$ cat config.mk
export PLATFORM = asap7
export DESIGN_NAME = uart_tx
export DESIGN_NICKNAME = d
export VERILOG_FILES = /design/src/rtl/uart_tx.sv
export SDC_FILE = /design/constraint.sdc
export NUM_CORES = 1
export LEC_CHECK = 0
export ABC_AREA = 1
export CAP_MARGIN = 5
export CORE_MARGIN = 3
export CORE_UTILIZATION = 35
export CORNER = WC
export CTS_BUF_LIST = BUFx4_ASAP7_75t_R
export DETAILED_ROUTE_END_ITERATION = 7
export DONT_BUFFER_PORTS = 1
export HOLD_SLACK_MARGIN = 10.0
export PLACE_DENSITY_LB_ADDON = 0.12
export SLEW_MARGIN = 10
export SYNTH_ARGS = -nofsm -noshare
export SYNTH_HDL_FRONTEND = slang
export SYNTH_SLANG_ARGS = --single-unit
$ cat constraint.sdc
# times in ps, capacitances in fF
create_clock -name clk -period 890 [get_ports clk]
set_input_delay 133.5 -clock clk [delete_from_list [all_inputs] [get_ports clk]]
set_output_delay 133.5 -clock clk [all_outputs]
set_load 1 [all_outputs]
$ cat src/rtl/uart_tx.sv
// uart_tx: 8N1 UART transmitter, LSB first, idle-high line, with a
// one-byte holding register so a byte arriving mid-frame is not lost.
// Ports:
//   clk        system clock
//   rst_n      synchronous reset, active-low
//   data_valid one-cycle strobe, data is a byte to send
//   data       byte to transmit
//   uart_txd   serial line, 1 = idle/mark
//   tx_busy    frame in flight or holding register full
//   tx_done    one-cycle pulse in the last cycle of each stop bit
//   overrun    one-cycle pulse when an incoming byte is dropped
module uart_tx #(
    parameter int CLKS_PER_BIT = 217
) (
    input  logic       clk,
    input  logic       rst_n,
    input  logic       data_valid,
    input  logic [7:0] data,
    output logic       uart_txd,
    output logic       tx_busy,
    output logic       tx_done,
    output logic       overrun
);

    localparam int BW = (CLKS_PER_BIT > 1) ? $clog2(CLKS_PER_BIT) : 1;
    localparam logic [BW-1:0] BAUD_MAX = BW'(CLKS_PER_BIT - 1);

    typedef enum logic [1:0] {
        IDLE,
        START,
        DATA,
        STOP
    } state_t;

    state_t        state_q, state_d;
    logic [BW-1:0] baud_q, baud_d;
    logic [2:0]    idx_q, idx_d;
    logic [7:0]    shift_q, shift_d;
    logic [7:0]    hold_q, hold_d;
    logic          hold_full_q, hold_full_d;
    logic          txd_q, txd_d;
    logic          busy_q, busy_d;
    logic          done_q, done_d;
    logic          ovr_q, ovr_d;

    logic baud_last;
    logic stop_last;
    logic direct_load;

    assign baud_last = (baud_q == BAUD_MAX);
    assign stop_last = (state_q == STOP) && baud_last;
    // A byte arriving in the final stop cycle with hold empty goes straight
    // into the shifter so it never lands in hold while the FSM idles.
    assign direct_load = stop_last && !hold_full_q && data_valid;

    always_comb begin
        state_d     = state_q;
        baud_d      = baud_q + BW'(1);
        idx_d       = idx_q;
        shift_d     = shift_q;
        hold_d      = hold_q;
        hold_full_d = hold_full_q;
        ovr_d       = 1'b0;

        unique case (state_q)
            IDLE: begin
                baud_d = '0;
                if (data_valid) begin
                    shift_d = data;
                    state_d = START;
                end
            end
            START: begin
                if (baud_last) begin
                    baud_d  = '0;
                    idx_d   = 3'd0;
                    state_d = DATA;
                end
            end
            DATA: begin
                if (baud_last) begin
                    baud_d = '0;
                    if (idx_q == 3'd7) begin
                        state_d = STOP;
                    end else begin
                        idx_d = idx_q + 3'd1;
                    end
                end
            end
            STOP: begin
                if (baud_last) begin
                    baud_d = '0;
                    if (hold_full_q) begin
                        shift_d     = hold_q;
                        hold_full_d = 1'b0;
                        state_d     = START;
                    end else if (data_valid) begin
                        shift_d = data;
                        state_d = START;
                    end else begin
                        state_d = IDLE;
                    end
                end
            end
            default: begin
                state_d = IDLE;
                baud_d  = '0;
            end
        endcase

        // Hold capture; in the final stop cycle the hold slot is vacated
        // the same cycle, so a full hold can still accept the new byte.
        if (data_valid && (state_q != IDLE) && !direct_load) begin
            if (!hold_full_q || stop_last) begin
                hold_d      = data;
                hold_full_d = 1'b1;
            end else begin
                ovr_d = 1'b1;
            end
        end

        unique case (state_d)
            IDLE:    txd_d = 1'b1;
            START:   txd_d = 1'b0;
            DATA:    txd_d = shift_d[idx_d];
            STOP:    txd_d = 1'b1;
            default: txd_d = 1'b1;
        endcase

        busy_d = (state_d != IDLE) || hold_full_d;
        done_d = (state_d == STOP) && (baud_d == BAUD_MAX);
    end

    always_ff @(posedge clk) begin
        if (!rst_n) begin
            state_q     <= IDLE;
            baud_q      <= '0;
            idx_q       <= 3'd0;
            shift_q     <= 8'd0;
            hold_q      <= 8'd0;
            hold_full_q <= 1'b0;
            txd_q       <= 1'b1;
            busy_q      <= 1'b0;
            done_q      <= 1'b0;
            ovr_q       <= 1'b0;
        end else begin
            state_q     <= state_d;
            baud_q      <= baud_d;
            idx_q       <= idx_d;
            shift_q     <= shift_d;
            hold_q      <= hold_d;
            hold_full_q <= hold_full_d;
            txd_q       <= txd_d;
            busy_q      <= busy_d;
            done_q      <= done_d;
            ovr_q       <= ovr_d;
        end
    end

    assign uart_txd = txd_q;
    assign tx_busy  = busy_q;
    assign tx_done  = done_q;
    assign overrun  = ovr_q;

endmodule

Yosys cells after proc, flatten, opt, wreduce, memory -nomap -nowiden
Cells that the tools add are included.
{"block": "classes", "addsub": 2, "order_cmp": 1, "eq_ne": 9, "mux": 26, "n_reduce_logical": 18}
{"cell": "two-way mux 8 bit", "count": 4}
{"cell": "one-hot mux 8 bit (2 select lines)", "count": 2}
{"cell": "== test 8 bit, second input constant", "count": 2}
{"cell": "two-way mux 2 bit", "count": 5}
{"cell": "two-way mux 3 bit", "count": 3}
{"cell": "adder 8 x 1 -> 8 bit, second input constant", "count": 1}
{"cell": "== test 2 bit, second input constant", "count": 4}
{"cell": "two-way mux 1 bit", "count": 8}
{"cell": "one-hot mux 2 bit (4 select lines)", "count": 1}
{"cell": "logical AND 1 bit", "count": 6}
{"cell": "one-hot mux 3 bit (2 select lines)", "count": 1}
{"cell": "== test 2 x 1 -> 1 bit, second input constant", "count": 2}
{"cell": "zero test 2 bit", "count": 2}
{"cell": "less-than comparator 3 x 4 -> 1 bit, second input constant", "count": 1}
{"cell": "AND reduction 2 bit", "count": 2}
{"cell": "nonzero test 2 bit", "count": 2}
{"cell": "adder 3 x 1 -> 3 bit, second input constant", "count": 1}
{"cell": "binary-select mux 1 bit (select 3 bit)", "count": 1}
{"cell": "== test 3 bit, second input constant", "count": 1}
{"cell": "one-hot mux 1 bit (3 select lines)", "count": 1}
{"cell": "OR reduction 3 bit", "count": 1}
{"cell": "zero test 1 bit", "count": 2}
{"cell": "logical OR 1 bit", "count": 2}
{"cell": "OR reduction 2 bit", "count": 1}
{"block": "word_totals", "ff_bits": 34, "in_bits": 11, "out_inout_bits": 4, "wordCells": 66}

Logic depth before layout (Yosys ltp)
Gate-level depths: netlist of run 1.
{"block": "depth", "ltp_word": 8, "depth_mapped": 12}

Worst setup path after synthesis of run 1
No wires, ideal clock.
{"block": "synth_path", "path_type": "reg-to-reg", "from": "register baud_q[6]", "to": "register hold_q[6]", "setup_ps": 28.2, "arrival_ps": 395.3, "required_time_ps": 861.8, "slack_ps": 466.5, "stages_incl_launch_ff": 13, "path_buffers": 1, "synth_period_minus_slack_ps": 423.5, "path_cell_list": "DFFHQNx1 INVx4 NAND2x2 NOR2x2 NAND2x2 NOR2x2 INVx2 OAI21x1 NOR2x2 INVx4 BUFx12f AOI21x1 OA21x2"}
{"block": "synth_via", "elab_chain_len": 7, "word_cells_on_any_way": 8}
{"element": "start: declaration", "line_no": "36", "text": "logic [BW-1:0] baud_q, baud_d;"}
{"element": "start signal: assignment", "line_no": "148", "text": "baud_q <= baud_d;"}
{"element": "== test 8 bit *", "line_no": "50", "text": "assign baud_last = (baud_q == BAUD_MAX);"}
{"element": "logical AND 1 bit *", "line_no": "51", "text": "assign stop_last = (state_q == STOP) && baud_last;"}
{"element": "logical AND 1 bit (2 in series)", "line_no": "54", "text": "assign direct_load = stop_last && !hold_full_q && data_valid;"}
{"element": "zero test 1 bit", "line_no": "113", "text": "if (data_valid && (state_q != IDLE) && !direct_load) begin"}
{"element": "logical AND 1 bit", "line_no": "113"}
{"element": "AND reduction 2 bit (no source line) *"}
{"element": "end signal: assignment", "line_no": "151", "text": "hold_q <= hold_d;"}
{"element": "end: declaration", "line_no": "39", "text": "logic [7:0] hold_q, hold_d;"}
Mark *: on every way between the ends. The rest lies on a longest branch, timed or not.
A chain may end at the register's enable or synchronous reset.

Final worst setup path of run 1
{"block": "layout_path", "from": "register state_q[0]", "to": "register txd_q (netlist: uart_txd)"}
{"block": "layout_via", "elab_chain_len": 6, "word_cells_on_any_way": 20}
{"element": "start: declaration", "line_no": "35", "text": "state_t state_q, state_d;"}
{"element": "start signal: assignment", "line_no": "147", "text": "state_q <= state_d;"}
{"element": "parallel branches: the longest is 5 deep, another holds one-hot mux 8 bit (2 select lines)"}
{"element": "one-hot mux 1 bit (3 select lines) *", "line_no": "122", "text": "unique case (state_d)"}
{"element": "end signal: assignment", "line_no": "153", "text": "txd_q <= txd_d;"}
{"element": "end: declaration", "line_no": "41", "text": "logic txd_q, txd_d;"}
Every way passes the cells marked *. The select of a mux whose other input is x is not followed.

==> summary by stage, run 1 <==
Timing
Setup violations remaining at the end of the flow were counted as 0. The slew at the pin closest to its max-slew limit is approximately 160 ps. The max-slew violation total from the final report is 0. The sum of negative setup slack is 0 ps. Hold timing on the final database bottoms out at a slack of approximately 51 ps. The final critical-path setup slack is about 350 ps.

For this run, the top clock speed supported by timing is ~1.9 GHz. The final hold violation count is 0. Setup repair after global routing left no endpoint under its margin. The time the final worst path needs with I/O delays and setup is about 540 ps. Of the available clock period, the critical path in the final layout requires 0.605.

On the final layout, the worst clock skew is ~5.7 ps. In this run the tightest slew margin relative to its limit is 0.487.

Global routing
Across every metal layer, demand over resource in global routing totals 0.0316. The pin count of the biggest net entering global routing is 25. Global routing finished with a remaining overflow of 0.

The via count of the first global-routing pass is between 2,000 and 2,500. The first-pass GRT wire length is 1060 um.

Worst setup path
The highest net fanout along the worst path is 14. By startpoint and endpoint, the worst setup path is classified as register to register. The critical path goes through AND2x2 > NOR2x2 > INVx2 > NOR2x2 > OAI22x1 > NOR2x1 > OAI21x1 > OAI21x1 > OAI21x1. The data arrival time at the worst-slack endpoint is ~600 ps.

The kind of cell adding the most delay to the critical path is simple AND/OR/NAND/NOR gates. The type of origin of the critical path is a register. In this run the register-to-register setup slack is approximately 350 ps. The count of buffer and inverter cells on the critical path is 1. The slowest stage of the critical path belongs to the cell DFFHQNx1_ASAP7_75t_R. The largest incremental delay on the critical path is about 110 ps. At the worst endpoint, the required time is 951 ps. Among the stages of the critical path, the cell type that occurs most often is OAI21x1_ASAP7_75t_R. STA classifies the critical path endpoint as a register.

Placement
The HPWL after detailed placement is around 510 um. At the placement stage, the worst setup path has a slack of around 350 ps. The number of buffers inserted by port buffering is 0. The routability congestion estimate is approximately 0.51.

Clock network
The clock-pin slew on the worst setup and hold paths is between 30 and 40 ps. The number of hold buffers added after CTS was 0. The tree built by TritonCTS fans out to 34 sinks.

Gates resized during post-CTS repair numbered 0. Counting along the longest clock path gives a buffer depth of 2. TritonCTS built the clock tree.

The clock latency on the worst-skew pair is between 80 and 90 ps. TritonCTS created 5 clock buffers. The cell chosen for the clock root is BUFx4_ASAP7_75t_R. The count of H-tree levels built during CTS is 2. The post-CTS setup buffer count is 0.

Synth
After synthesis, the share of flip-flops with an asynchronous set or reset is 0. The area of the mapped netlist is 34.9 um^2. After synthesis, the mean cell area works out to between 0.1 and 0.15 um^2. Among all flip-flop cells after synthesis, the most frequent one is DFFHQNx1_ASAP7_75t_R.

The total of warnings raised by yosys is 1. The number of nets in the synthesized netlist is about 300. The sequential-to-total area share from yosys stat is 0.284.

After technology mapping, the gate count stands at ~290. The register bit total from synthesis is 34. The distinct cell type count after synthesis is 32.

Drt
The first routing iteration left 16 violations. Once detail routing completed, the nets flagged for antenna violations numbered 0. The routed wire length is about 660 um. The number of vias in the routed layout is 2,210. In the final routing, the length of wire on M2 measures 297 um.

For this run, design rule violations remaining after detail routing come to 0. The number of iterations in the first detailed-routing pass is 3. The amount of wire on M4 after detailed routing is 39 um. Using the TritonRoute via totals, the vias-per-cell ratio works out to between 6 and 7.

Dividing the detail-routed wire length by the instance count gives around 1.8 um. Detailed routing placed a total of 293 um of wire on M3.

Final layout
Registers take around 10 um^2. In the final layout, the share of cells above drive strength 1 is 0.276. The area growth from synthesis to final layout is 4.68%. The leading cell type in the layout, fill and taps excluded is NOR2x1_ASAP7_75t_R. The layout has slightly below 500 filler cells. The area occupied by multi-input gates is around 22 um^2.

The antenna diode count is 0. The total number of nets in the final design is 300. Leaving out fill and tap cells, the most frequent cells in the layout are NOR2x1_ASAP7_75t_R, DFFHQNx1_ASAP7_75t_R, INVx1_ASAP7_75t_R, OAI21x1_ASAP7_75t_R, AND2x2_ASAP7_75t_R. The final core area utilization is 0.378.

Power
The internal portion of the total power is between 0.00005 and 0.00006 W. The worst voltage drop across the vdd grid is 594 uV. The analysis attributes to net switching a power of between 0.00002 and 0.000025 W. The register share of total power is 0.519. In this run the power density over the cells is just over 2000 nW/um^2. The analysis attributes to cell leakage a power of roughly 430 nW. Of the total power, the share spent switching nets is 0.287.

The proportion of power drawn by combinational gates is 0.187. The clock share of power is 0.294.

Floorplan
The die span in x is between 15 and 20 um. For this configuration, the core starts out at a cell density of 0.361. The total core area is about 97 um^2. The site row count is 36.

The die is approximately 16 um tall. 15 I/O pins were placed. The full die area is 255 um^2.

Status
The run finished with clean final reports.

Job
The tool flagged a number of max-cap violations equal to 0.

Worst hold path
The worst hold path belongs to the class input pin to register.
## cell type report
| class | instances | area share |
|---|---|---|
| Clock inverter | 2 | 0.00319 |
| Timing Repair Buffer | 2 | 0.00399 |
| Inverter | 42 | 0.0567 |
| Clock buffer | 6 | 0.0168 |
| Multi-Input combinational cell | 204 | 0.590 |
| Sequential cell | 34 | 0.271 |
| Tap cell | 72 | 0.0575 |
## Yosys cell counts (2+ instances only)
library cell,instances,area share
NOR2x1_ASAP7_75t_R,38,0.095
DFFHQNx1_ASAP7_75t_R,34,0.28
INVx1_ASAP7_75t_R,32,0.040
OAI21x1_ASAP7_75t_R,31,0.10
AND2x2_ASAP7_75t_R,24,0.060
NAND2x1_ASAP7_75t_R,20,0.050
AOI21x1_ASAP7_75t_R,16,0.053
AO21x1_ASAP7_75t_R,13,0.033
NOR2x2_ASAP7_75t_R,11,0.046
OA21x2_ASAP7_75t_R,11,0.032
AOI22x1_ASAP7_75t_R,8,0.033
BUFx2_ASAP7_75t_R,6,0.013
INVx2_ASAP7_75t_R,6,0.010
OR3x1_ASAP7_75t_R,6,0.015
AND3x1_ASAP7_75t_R,5,0.013
NAND2x2_ASAP7_75t_R,5,0.021
OR2x2_ASAP7_75t_R,4,0.010
BUFx12f_ASAP7_75t_R,2,0.015
BUFx6f_ASAP7_75t_R,2,0.0084
INVx3_ASAP7_75t_R,2,0.0042
INVx4_ASAP7_75t_R,2,0.0050
NOR3x1_ASAP7_75t_R,2,0.0092
XOR2x2_ASAP7_75t_R,2,0.0092
## cell families (layout without fill, tap and decap cells)
logic type / count (synthesis) / after routing / synth area share
AND/OR/NAND/NOR: 119 / 119 / 0.338
AO/OA/AOI/OAI: 83 / 83 / 0.271
buffers and inverters: 53 / 52 / 0.0978
flip-flops: 34 / 34 / 0.284
XOR/XNOR: 2 / 2 / 0.00919
## per-stage QoR
stage / cells / power [W] / area, um^2
after floorplan: 291 / 0.0000549 / 34.9
after global placement: 354 / 0.0000548 / 35.8
after detailed placement: 354 / 0.0000548 / 35.8
after CTS: 362 / 0.0000767 / 36.5
after global routing: 362 / 0.0000784 / 36.5
final: 362 / 0.0000755 / 36.5
## routing by layer
metal | up-vias | share of wire | track usage
M6 | 0 | 0 | 0
M2 | 1212 | 0.45 | 0.0726
M5 | 0 | 0.038 | 0.0105
M4 | 15 | 0.060 | 0.0129
M7 | - | 0 | 0
M3 | 56 | 0.45 | 0.0578
M1 | 927 | - | -
## registers in the layout, summed over array words and instances (netlist names)
signal	cells
tx_busy	1
uart_txd	1
state_q	2
shift_q	8
idx_q	3
tx_done	1
hold_q	8
baud_q	8
hold_full_q	1
overrun	1
## path summary, 6_finish.rpt
path                                              from                     end  cells past startpoint
worst max-delay path             state_q[0]$_SDFF_PN0_     uart_txd$_SDFF_PN1_                      9
worst min-delay path                             rst_n      overrun$_SDFF_PN0_                      1
worst max register to register   state_q[0]$_SDFF_PN0_     uart_txd$_SDFF_PN1_                      9
worst min register to register  hold_q[5]$_SDFFE_PN0P_  hold_q[5]$_SDFFE_PN0P_                      2
## power groups by stage
stage                     clock (W)  sequential [W]  combinational (W)
after floorplan                   0       0.0000405          0.0000144
after global placement            0       0.0000406          0.0000142
after detailed placement          0       0.0000406          0.0000142
after CTS                 0.0000232       0.0000392          0.0000143
after global routing      0.0000242       0.0000392          0.0000149
final                     0.0000222       0.0000392          0.0000141
No activity file was read; power rests on OpenSTA's default activity.
==> run 2: changes to the inputs <==
- ABC_AREA: 1 -> 0
- clock period: 890 -> 526 ps (I/O delays scaled with it)
==> run 2 against run 1 <==
Critical endpoint unchanged. Total power rose by 58%. Highest routed layer unchanged. Sequential share of layout area rose by 1.0 points. Core utilization rose by 2.1 points. First-iteration DRC count rose by 140%. Via count rose by 6.6%. Synthesized area fell by 6.4%. Largest cell class unchanged. Die area fell by 4.0%. Synthesized cell count fell by 6.5%. Setup slack got worse by 340 ps.
==> summary by stage, run 2 <==
Synth
The sequential-to-total area share from yosys stat is 0.304 (was 0.284). The simple-gate share of the synthesized area was 0.324 (was 0.338). Commonest cells post-synth: DFFHQNx1_ASAP7_75t_R, INVx1_ASAP7_75t_R, BUFx2_ASAP7_75t_R (was NOR2x1_ASAP7_75t_R, DFFHQNx1_ASAP7_75t_R, INVx1_ASAP7_75t_R). The xor and xnor fraction of the mapped netlist area is 0.0246 (was 0.00919).

The post-synthesis area per instance came to 0.120 um^2 (about the same). The fraction of post-synthesis cell area in the top cell type by area is 0.304 (was 0.284). The async set-or-reset flop fraction in the synthesized netlist was 0 (unchanged). The total of warnings raised by yosys is 1 (unchanged). The main combinational cell family by area after synthesis was simple AND/OR/NAND/NOR gates (unchanged). The area of the mapped netlist is 32.6 um^2 (was 34.9 um^2). The library cell with the highest instance count after synthesis was DFFHQNx1_ASAP7_75t_R (was NOR2x1_ASAP7_75t_R). The distinct cell type count after synthesis was 34 (was 32).

The fraction of the mapped netlist area in compound gates came to 0.257 (was 0.271). The register bit total from synthesis is 34 (unchanged). The library cell with the largest summed area after synthesis was DFFHQNx1_ASAP7_75t_R (unchanged). The adder and majority cell fraction of the synthesized area is 0 (unchanged). The most common flop cell mapped by yosys is DFFHQNx1_ASAP7_75t_R (unchanged).

The synthesized netlist cell count is 272 (was 291). Ranking of synthesized cells by area: DFFHQNx1_ASAP7_75t_R, AO21x1_ASAP7_75t_R, OA211x2_ASAP7_75t_R, AND2x2_ASAP7_75t_R, BUFx2_ASAP7_75t_R (was DFFHQNx1_ASAP7_75t_R, OAI21x1_ASAP7_75t_R, NOR2x1_ASAP7_75t_R, AND2x2_ASAP7_75t_R, AOI21x1_ASAP7_75t_R). The synthesized netlist net count is 283 (was 302).

Clock network
The count of H-tree levels built during CTS was 2 (unchanged). The clock-pin slew on the worst setup and hold paths was 35 ps (was 32 ps). The number of sinks handled by clock tree synthesis is 34 (unchanged). The number of CTS-inserted buffers is 5 (unchanged). The cell chosen for the clock root is BUFx4_ASAP7_75t_R (unchanged). The clock latency on the worst-skew pair was 81 ps (about the same). The number of buffers between clock root and the deepest sink came to 2 (unchanged). The TritonCTS clock tree is built (unchanged).

Timing
The time the final worst path needs with I/O delays and setup is 511 ps (was 538 ps). The peak clock frequency supported by timing came to 1.96 GHz (was 1.86 GHz). The ratio of final minimum period to clock period is 0.971 (was 0.605). The slew at the pin closest to its max-slew limit is 99.2 ps (was 164 ps).

Unrepaired setup endpoints after global routing: no (unchanged). The final hold violation count is 0 (unchanged). The final clock skew was 5.93 ps (was 5.67 ps).

The total setup violations reported at the end of the flow is 0 (unchanged). The remaining max-slew budget at the tightest pin came to 0.690 (was 0.487). The sum of negative setup slack is 0 ps (unchanged). The max-slew violation total from the final report is 0 (unchanged).

Floorplan
The height of the chip is 15.7 um (was 16.0 um). The number of top-level pins came to 15 (unchanged). The initial core utilization is 0.370 (was 0.361).

The die span in x is 15.7 um (was 16.0 um). The total core area is 88.2 um^2 (was 96.6 um^2). The site row count was 34 (was 36).

The full die area came to 245 um^2 (was 255 um^2).

Worst setup path
The required time reported for the critical path endpoint is 600 ps (was 951 ps). The type of origin of the critical path is a register (unchanged). The highest net fanout along the worst path was 4 (was 14). The critical path class is register to register (unchanged). The depth of the worst register-to-register path came to 8 (was 9). The kind of end point of the critical path is a register (unchanged). The data arrival time at the worst-slack endpoint is 585 ps (was 600 ps).

Power
The switching fraction of total power came to 0.264 (was 0.287). The leakage power figure is 431 nW (was 430 nW). The worst voltage drop across the vdd grid came to 897 uV (was 594 uV). The total power was 0.000119 W (was 0.0000755 W). The power density relative to cell area was 3390 nW/um^2 (was 2070 nW/um^2). The proportion of power drawn by combinational gates is 0.158 (was 0.187). The register share of total power is 0.553 (was 0.519). The switching power is 0.0000315 W (was 0.0000217 W). The clock share of power was 0.288 (was 0.294).

The internal power consumption is 0.0000876 W (was 0.0000534 W).

Placement
The number of buffers inserted by port buffering was 0 (unchanged). The routability congestion estimate is 0.531 (was 0.514). The HPWL reported at the end of detailed placement is 544 um (was 509 um).

Drt
The number of vias in the routed layout is 2,355 (was 2,210). The detailed-route DRC error count is 0 (unchanged). The routed wire length came to 735 um (was 655 um). The ratio of routed vias to standard cells came to 6.79 (was 6.10).

The detailed-route wire length per cell came to 2.12 um (was 1.81 um). The count of nets left with antenna violations after detail routing came to 0 (unchanged). The iteration-0 DRC count of the detailed router is 39 (was 16).

The number of iterations in the first detailed-routing pass was 4 (was 3).

Final layout
The leading cell type in the layout, fill and taps excluded is DFFHQNx1_ASAP7_75t_R (was NOR2x1_ASAP7_75t_R). The layout cell share with drive strength beyond 1 was 0.333 (was 0.276). The antenna diode count is 0 (unchanged). Commonest non-fill, non-tap cells in the layout: DFFHQNx1_ASAP7_75t_R, INVx1_ASAP7_75t_R, BUFx2_ASAP7_75t_R, AO21x1_ASAP7_75t_R, AND2x2_ASAP7_75t_R (was NOR2x1_ASAP7_75t_R, DFFHQNx1_ASAP7_75t_R, INVx1_ASAP7_75t_R, OAI21x1_ASAP7_75t_R, AND2x2_ASAP7_75t_R). The total number of nets in the final design came to 290 (was 300).

Largest registers in the final layout: baud_q x8, hold_q x8, shift_q x8 (unchanged). The final-layout fill cell count is 455 (was 492). The area growth from synthesis to final layout is 7.86% (was 4.68%).

Global routing
The pin count of the biggest net entering global routing is 23 (was 25). The via count of the first global-routing pass is 2,173 (was 2,048). The first-pass GRT wire length is 1140 um (was 1060 um). The total global-route track usage was 0.0364 (was 0.0316). The total congestion overflow is 0 (unchanged).

Worst hold path
The worst hold path stage count was 1 (unchanged). The type of the most critical hold path is input pin to register (unchanged).

Status
Outcome: finished, final reports clean (unchanged).

Job
The number of max-capacitance violations reported is 0 (unchanged).
-- run 2: area by class of cell --
type	instances	area, um^2	share of cell area
Multi-Input combinational cell	190	19.8	0.561
Sequential cell	34	9.91	0.282
Tap cell	68	1.98	0.0563
Timing Repair Buffer	25	1.91	0.0542
Inverter	23	1.01	0.0286
Clock buffer	5	0.510	0.0145
Clock inverter	2	0.117	0.00331
-- run 2: worst paths after layout --
| path | to | start | slack [ps] |
|---|---|---|---|
| hold reg to reg | baud_q[3]$_SDFF_PN0_ | baud_q[3]$_SDFF_PN0_ | 118 |
| setup / recovery | uart_txd$_SDFF_PN1_ | baud_q[1]$_SDFF_PN0_ | 15 |
| hold / removal | hold_q[7]$_SDFFE_PN0P_ | data[7] | 19 |
| setup reg to reg | uart_txd$_SDFF_PN1_ | baud_q[1]$_SDFF_PN0_ | 15 |
-- run 2: power groups by stage --
stage | logic (W) | clock network, W | registers [W]
floorplan | 0.0000186 | 0 | 0.0000679
global placement | 0.0000184 | 0 | 0.0000684
detailed placement | 0.0000183 | 0 | 0.0000683
CTS | 0.0000190 | 0.0000353 | 0.0000661
global route | 0.0000199 | 0.0000369 | 0.0000663
finish | 0.0000189 | 0.0000345 | 0.0000661
-- run 2: layer usage --
metal / vias to the layer above / wire [um] / GRT usage
M2: 1267 / 318 / 0.0846
M1: 965 / - / -
M3: 105 / 345 / 0.0683
M7: - / 0 / 0
M6: 0 / 0 / 0
M5: 0 / 16 / 0.00924
M4: 18 / 55 / 0.0139
-- run 2: per-stage QoR --
stage | worst slack [ps] | cells | hold slack [ps] | instance area, um^2 | utilization
2_1_floorplan | 20.0 | 272 | 104 | 32.6 | -
3_3_place_gp | 21.3 | 336 | 85.2 | 34.3 | 0.388
3_5_place_dp | 22.1 | 336 | 86.5 | 34.3 | 0.388
4_1_cts | 16.7 | 345 | 17.8 | 35.1 | 0.397
5_1_grt | 3.19 | 347 | 14.1 | 35.2 | 0.399
6_report | 15.0 | 347 | 19.0 | 35.2 | 0.399
-- run 2: cells by family (layout without fill, tap and decap cells) --
kind of cell | after synthesis | after routing
xor gates and xnor gates | 5 | 5
buffers and inverters | 48 | 55
and+or+nand+nor | 113 | 113
DFF | 34 | 34
AOI/OAI and AO/OA | 72 | 72
-- run 2: timing repair --
item                                    in CTS  in global routing
setup buffers                                0                  2
hold buffers                                 2                  0
gates resized for setup                      0                  0
hold endpoints to repair                    14                  0
endpoints found under the setup margin       0                  1
-- run 2: critical path, cell delays in order (launching register included) --
cell,delay [ps]
DFFHQNx1_ASAP7_75t_R,101
NAND2x1_ASAP7_75t_R,20
OR4x1_ASAP7_75t_R,73
OR5x1_ASAP7_75t_R,88
OR3x1_ASAP7_75t_R,58
AND3x2_ASAP7_75t_R,38
AO221x1_ASAP7_75t_R,47
AND4x1_ASAP7_75t_R,26
OR4x1_ASAP7_75t_R,54
==> run 3: changes to the inputs <==
==> constraint.sdc (replaced) <==
# times in ps, capacitances in fF
create_clock -name clk -period 526 [get_ports clk]
set_input_delay 131.5 -clock clk [delete_from_list [all_inputs] [get_ports clk]]
set_output_delay 131.5 -clock clk [all_outputs]
set_load 1 [all_outputs]
==> run 3 against run 2 <==
Largest power group unchanged. Sequential share of layout area increased by 0.12 points. Sequential power hardly changed. Total power down 0.53%. Critical path depth is the same. Wire length fell by 2.7%. Final area shrank 0.41%. Die area did not move. Flip-flop and latch count did not move. Count of clock-buffer cells in the layout did not move. Via count barely moved.
==> summary by stage, run 3 (same netlist as run 2, synthesis figures left out) <==
Clock network
The quantity of hold-fixing buffers added after cts is 0 (was 2). The number of buffers between clock root and the deepest sink is 2 (unchanged). The TritonCTS clock tree is built (unchanged). The number of CTS-inserted buffers is 5 (unchanged). The clock-pin slew on the worst setup and hold paths came to 32 ps (was 35 ps). The clock latency on the worst-skew pair is 81 ps (about the same). The number of sinks handled by clock tree synthesis is 34 (unchanged). The post-CTS setup buffer count is 0 (unchanged). The post-cts repair resize count came to 0 (unchanged). The count of H-tree levels built during CTS is 2 (unchanged). The cell chosen for the clock root was BUFx4_ASAP7_75t_R (unchanged).

Timing
The final clock skew was 6.08 ps (was 5.93 ps). The time the final worst path needs with I/O delays and setup was 510 ps (was 511 ps). The total setup violations reported at the end of the flow is 0 (unchanged). The ratio of final minimum period to clock period is 0.969 (was 0.971).

Unrepaired setup endpoints after global routing: no (unchanged). The smallest hold slack is 49.2 ps (was 19.0 ps). The sum of negative setup slack is 0 ps (unchanged). The peak clock frequency supported by timing is 1.96 GHz (about the same). The remaining max-slew budget at the tightest pin is 0.689 (was 0.690). The final hold violation count is 0 (unchanged).

The max-slew violation total from the final report is 0 (unchanged). The slew at the pin closest to its max-slew limit is 99.6 ps (was 99.2 ps).

Global routing
The via count of the first global-routing pass was 2,168 (was 2,173). The total congestion overflow is 0 (unchanged). The pin count of the biggest net entering global routing was 26 (was 23). The total global-route track usage is 0.0352 (was 0.0364). The first-pass GRT wire length is 1110 um (was 1140 um).

Worst setup path
The depth of the worst register-to-register path is 8 (unchanged). The critical path class is register to register (unchanged). The count of cell instances traversed by the critical path is 8 (unchanged). The destination of the critical timing path was uart_txd$_SDFF_PN1_ (unchanged). The largest incremental delay on the critical path is 102 ps (was 101 ps).

The kind of cell adding the most delay to the critical path is simple AND/OR/NAND/NOR gates (unchanged). The count of buffer and inverter cells on the critical path is 0 (unchanged). The required time reported for the critical path endpoint is 600 ps (about the same).

The worst reg2reg path startpoint is baud_q[2]$_SDFF_PN0_ (was baud_q[1]$_SDFF_PN0_). The kind of end point of the critical path was a register (unchanged). The endpoint of the worst-slack reg-to-reg timing path was uart_txd$_SDFF_PN1_ (unchanged).

The critical-path cell with the highest stage delay is DFFHQNx1_ASAP7_75t_R (unchanged). The highest net fanout along the worst path is 4 (unchanged). The data arrival time at the worst-slack endpoint is 584 ps (was 585 ps). The startpoint of the most critical setup path is baud_q[2]$_SDFF_PN0_ (was baud_q[1]$_SDFF_PN0_). Critical Path, Cell by Cell: NAND2x1 > OR4x1 > OR5x1 > OR3x1 > AND3x2 > AO221x1 > AND4x1 > OR4x1 (unchanged).

The most common cell type on the critical path is OR4x1_ASAP7_75t_R (unchanged). The type of origin of the critical path is a register (unchanged). The register-to-register setup slack is 16 ps (was 15 ps).

Floorplan
The die span in x is 15.7 um (unchanged). The total core area is 88.2 um^2 (unchanged). The number of top-level pins was 15 (unchanged). The site row count is 34 (unchanged). The initial core utilization came to 0.370 (unchanged). The full die area was 245 um^2 (unchanged).

The height of the chip is 15.7 um (unchanged).

Final layout
The area growth from synthesis to final layout is 7.41% (was 7.86%). The layout cell share with drive strength beyond 1 came to 0.329 (was 0.333). Largest registers in the final layout: baud_q x8, hold_q x8, shift_q x8 (unchanged). The antenna diode count is 0 (unchanged). Commonest non-fill, non-tap cells in the layout: DFFHQNx1_ASAP7_75t_R, INVx1_ASAP7_75t_R, AO21x1_ASAP7_75t_R, AND2x2_ASAP7_75t_R, BUFx2_ASAP7_75t_R (was DFFHQNx1_ASAP7_75t_R, INVx1_ASAP7_75t_R, BUFx2_ASAP7_75t_R, AO21x1_ASAP7_75t_R, AND2x2_ASAP7_75t_R).

The leading cell type in the layout, fill and taps excluded is DFFHQNx1_ASAP7_75t_R (unchanged). The total number of nets in the final design is 288 (was 290). The final core area utilization is 0.397 (was 0.399).

Drt
The detailed-route DRC error count came to 0 (unchanged). The wire length on M2 came to 305 um (was 318 um). The count of nets left with antenna violations after detail routing was 0 (unchanged). The routed wire length is 715 um (was 735 um). The iteration-0 DRC count of the detailed router was 39 (unchanged). The number of vias in the routed layout was 2,356 (was 2,355).

The routed length on M3 is 340 um (was 345 um). The number of iterations in the first detailed-routing pass is 4 (unchanged). The ratio of routed vias to standard cells is 6.83 (was 6.79). The amount of wire on M4 after detailed routing came to 50 um (was 55 um). The detailed-route wire length per cell is 2.07 um (was 2.12 um).

Placement
The number of buffers inserted by port buffering was 0 (unchanged). The routability congestion estimate is 0.531 (unchanged). The HPWL reported at the end of detailed placement was 544 um (unchanged).

Status
Outcome: finished, final reports clean (unchanged).

Power
The worst voltage drop across the vdd grid came to 896 uV (was 897 uV). The power density relative to cell area is 3390 nW/um^2 (about the same). The leakage power figure is 429 nW (was 431 nW). The total power came to 0.000119 W (about the same).

Worst hold path
The type of the most critical hold path is input pin to register (unchanged).

Job
The number of max-capacitance violations reported is 0 (unchanged).
[run 3: changes by cell type in the layout (fill, tap and decap cells not counted), sizes merged]
cell  change
BUF       -2
[run 3: through the flow]
step	setup WS, ps	instances	instance area [um^2]
4_1_cts	16.7	343	34.9
3_3_place_gp	21.3	336	34.3
3_5_place_dp	22.1	336	34.3
6_report	16.2	345	35.1
2_1_floorplan	20.0	272	32.6
5_1_grt	3.19	345	35.1
[run 3: final cells by class]
class                           instances  area [um^2]
Fill cell                             457         53.2
Clock buffer                            5        0.510
Sequential cell                        34         9.91
Clock inverter                          2        0.117
Timing Repair Buffer                   23         1.76
Inverter                               23         1.01
Tap cell                               68         1.98
Multi-Input combinational cell        190         19.8
[run 3: per-layer routing]
metal / up-vias / part of all wire / track usage
M3: 104 / 0.48 / 0.0670
M2: 1270 / 0.43 / 0.0796
M1: 961 / - / -
M5: 0 / 0.024 / 0.00924
M6: 0 / 0 / 0
M7: - / 0 / 0
M4: 21 / 0.070 / 0.0148
[run 3: power breakdown]
part / internal (W) / leakage (nW) / switching [W]
Clock: 0.0000142 / 9.67 / 0.0000202
Combinational: 0.00000973 / 328 / 0.00000821
Sequential: 0.0000634 / 91.2 / 0.00000257
[run 3: worst min-delay path by stage]
| stage | end | slack [ps] | cells after the start | from |
|---|---|---|---|---|
| floorplan | baud_q[4]$_SDFF_PN0_ | 104 | 2 | baud_q[4]$_SDFF_PN0_ |
| global placement | baud_q[3]$_SDFF_PN0_ | 119 | 2 | baud_q[3]$_SDFF_PN0_ |
| detailed placement | baud_q[3]$_SDFF_PN0_ | 119 | 2 | baud_q[3]$_SDFF_PN0_ |
| CTS | baud_q[1]$_SDFF_PN0_ | 50 | 1 | rst_n |
| global route | baud_q[1]$_SDFF_PN0_ | 46 | 1 | rst_n |
| finish | baud_q[1]$_SDFF_PN0_ | 49 | 1 | rst_n |
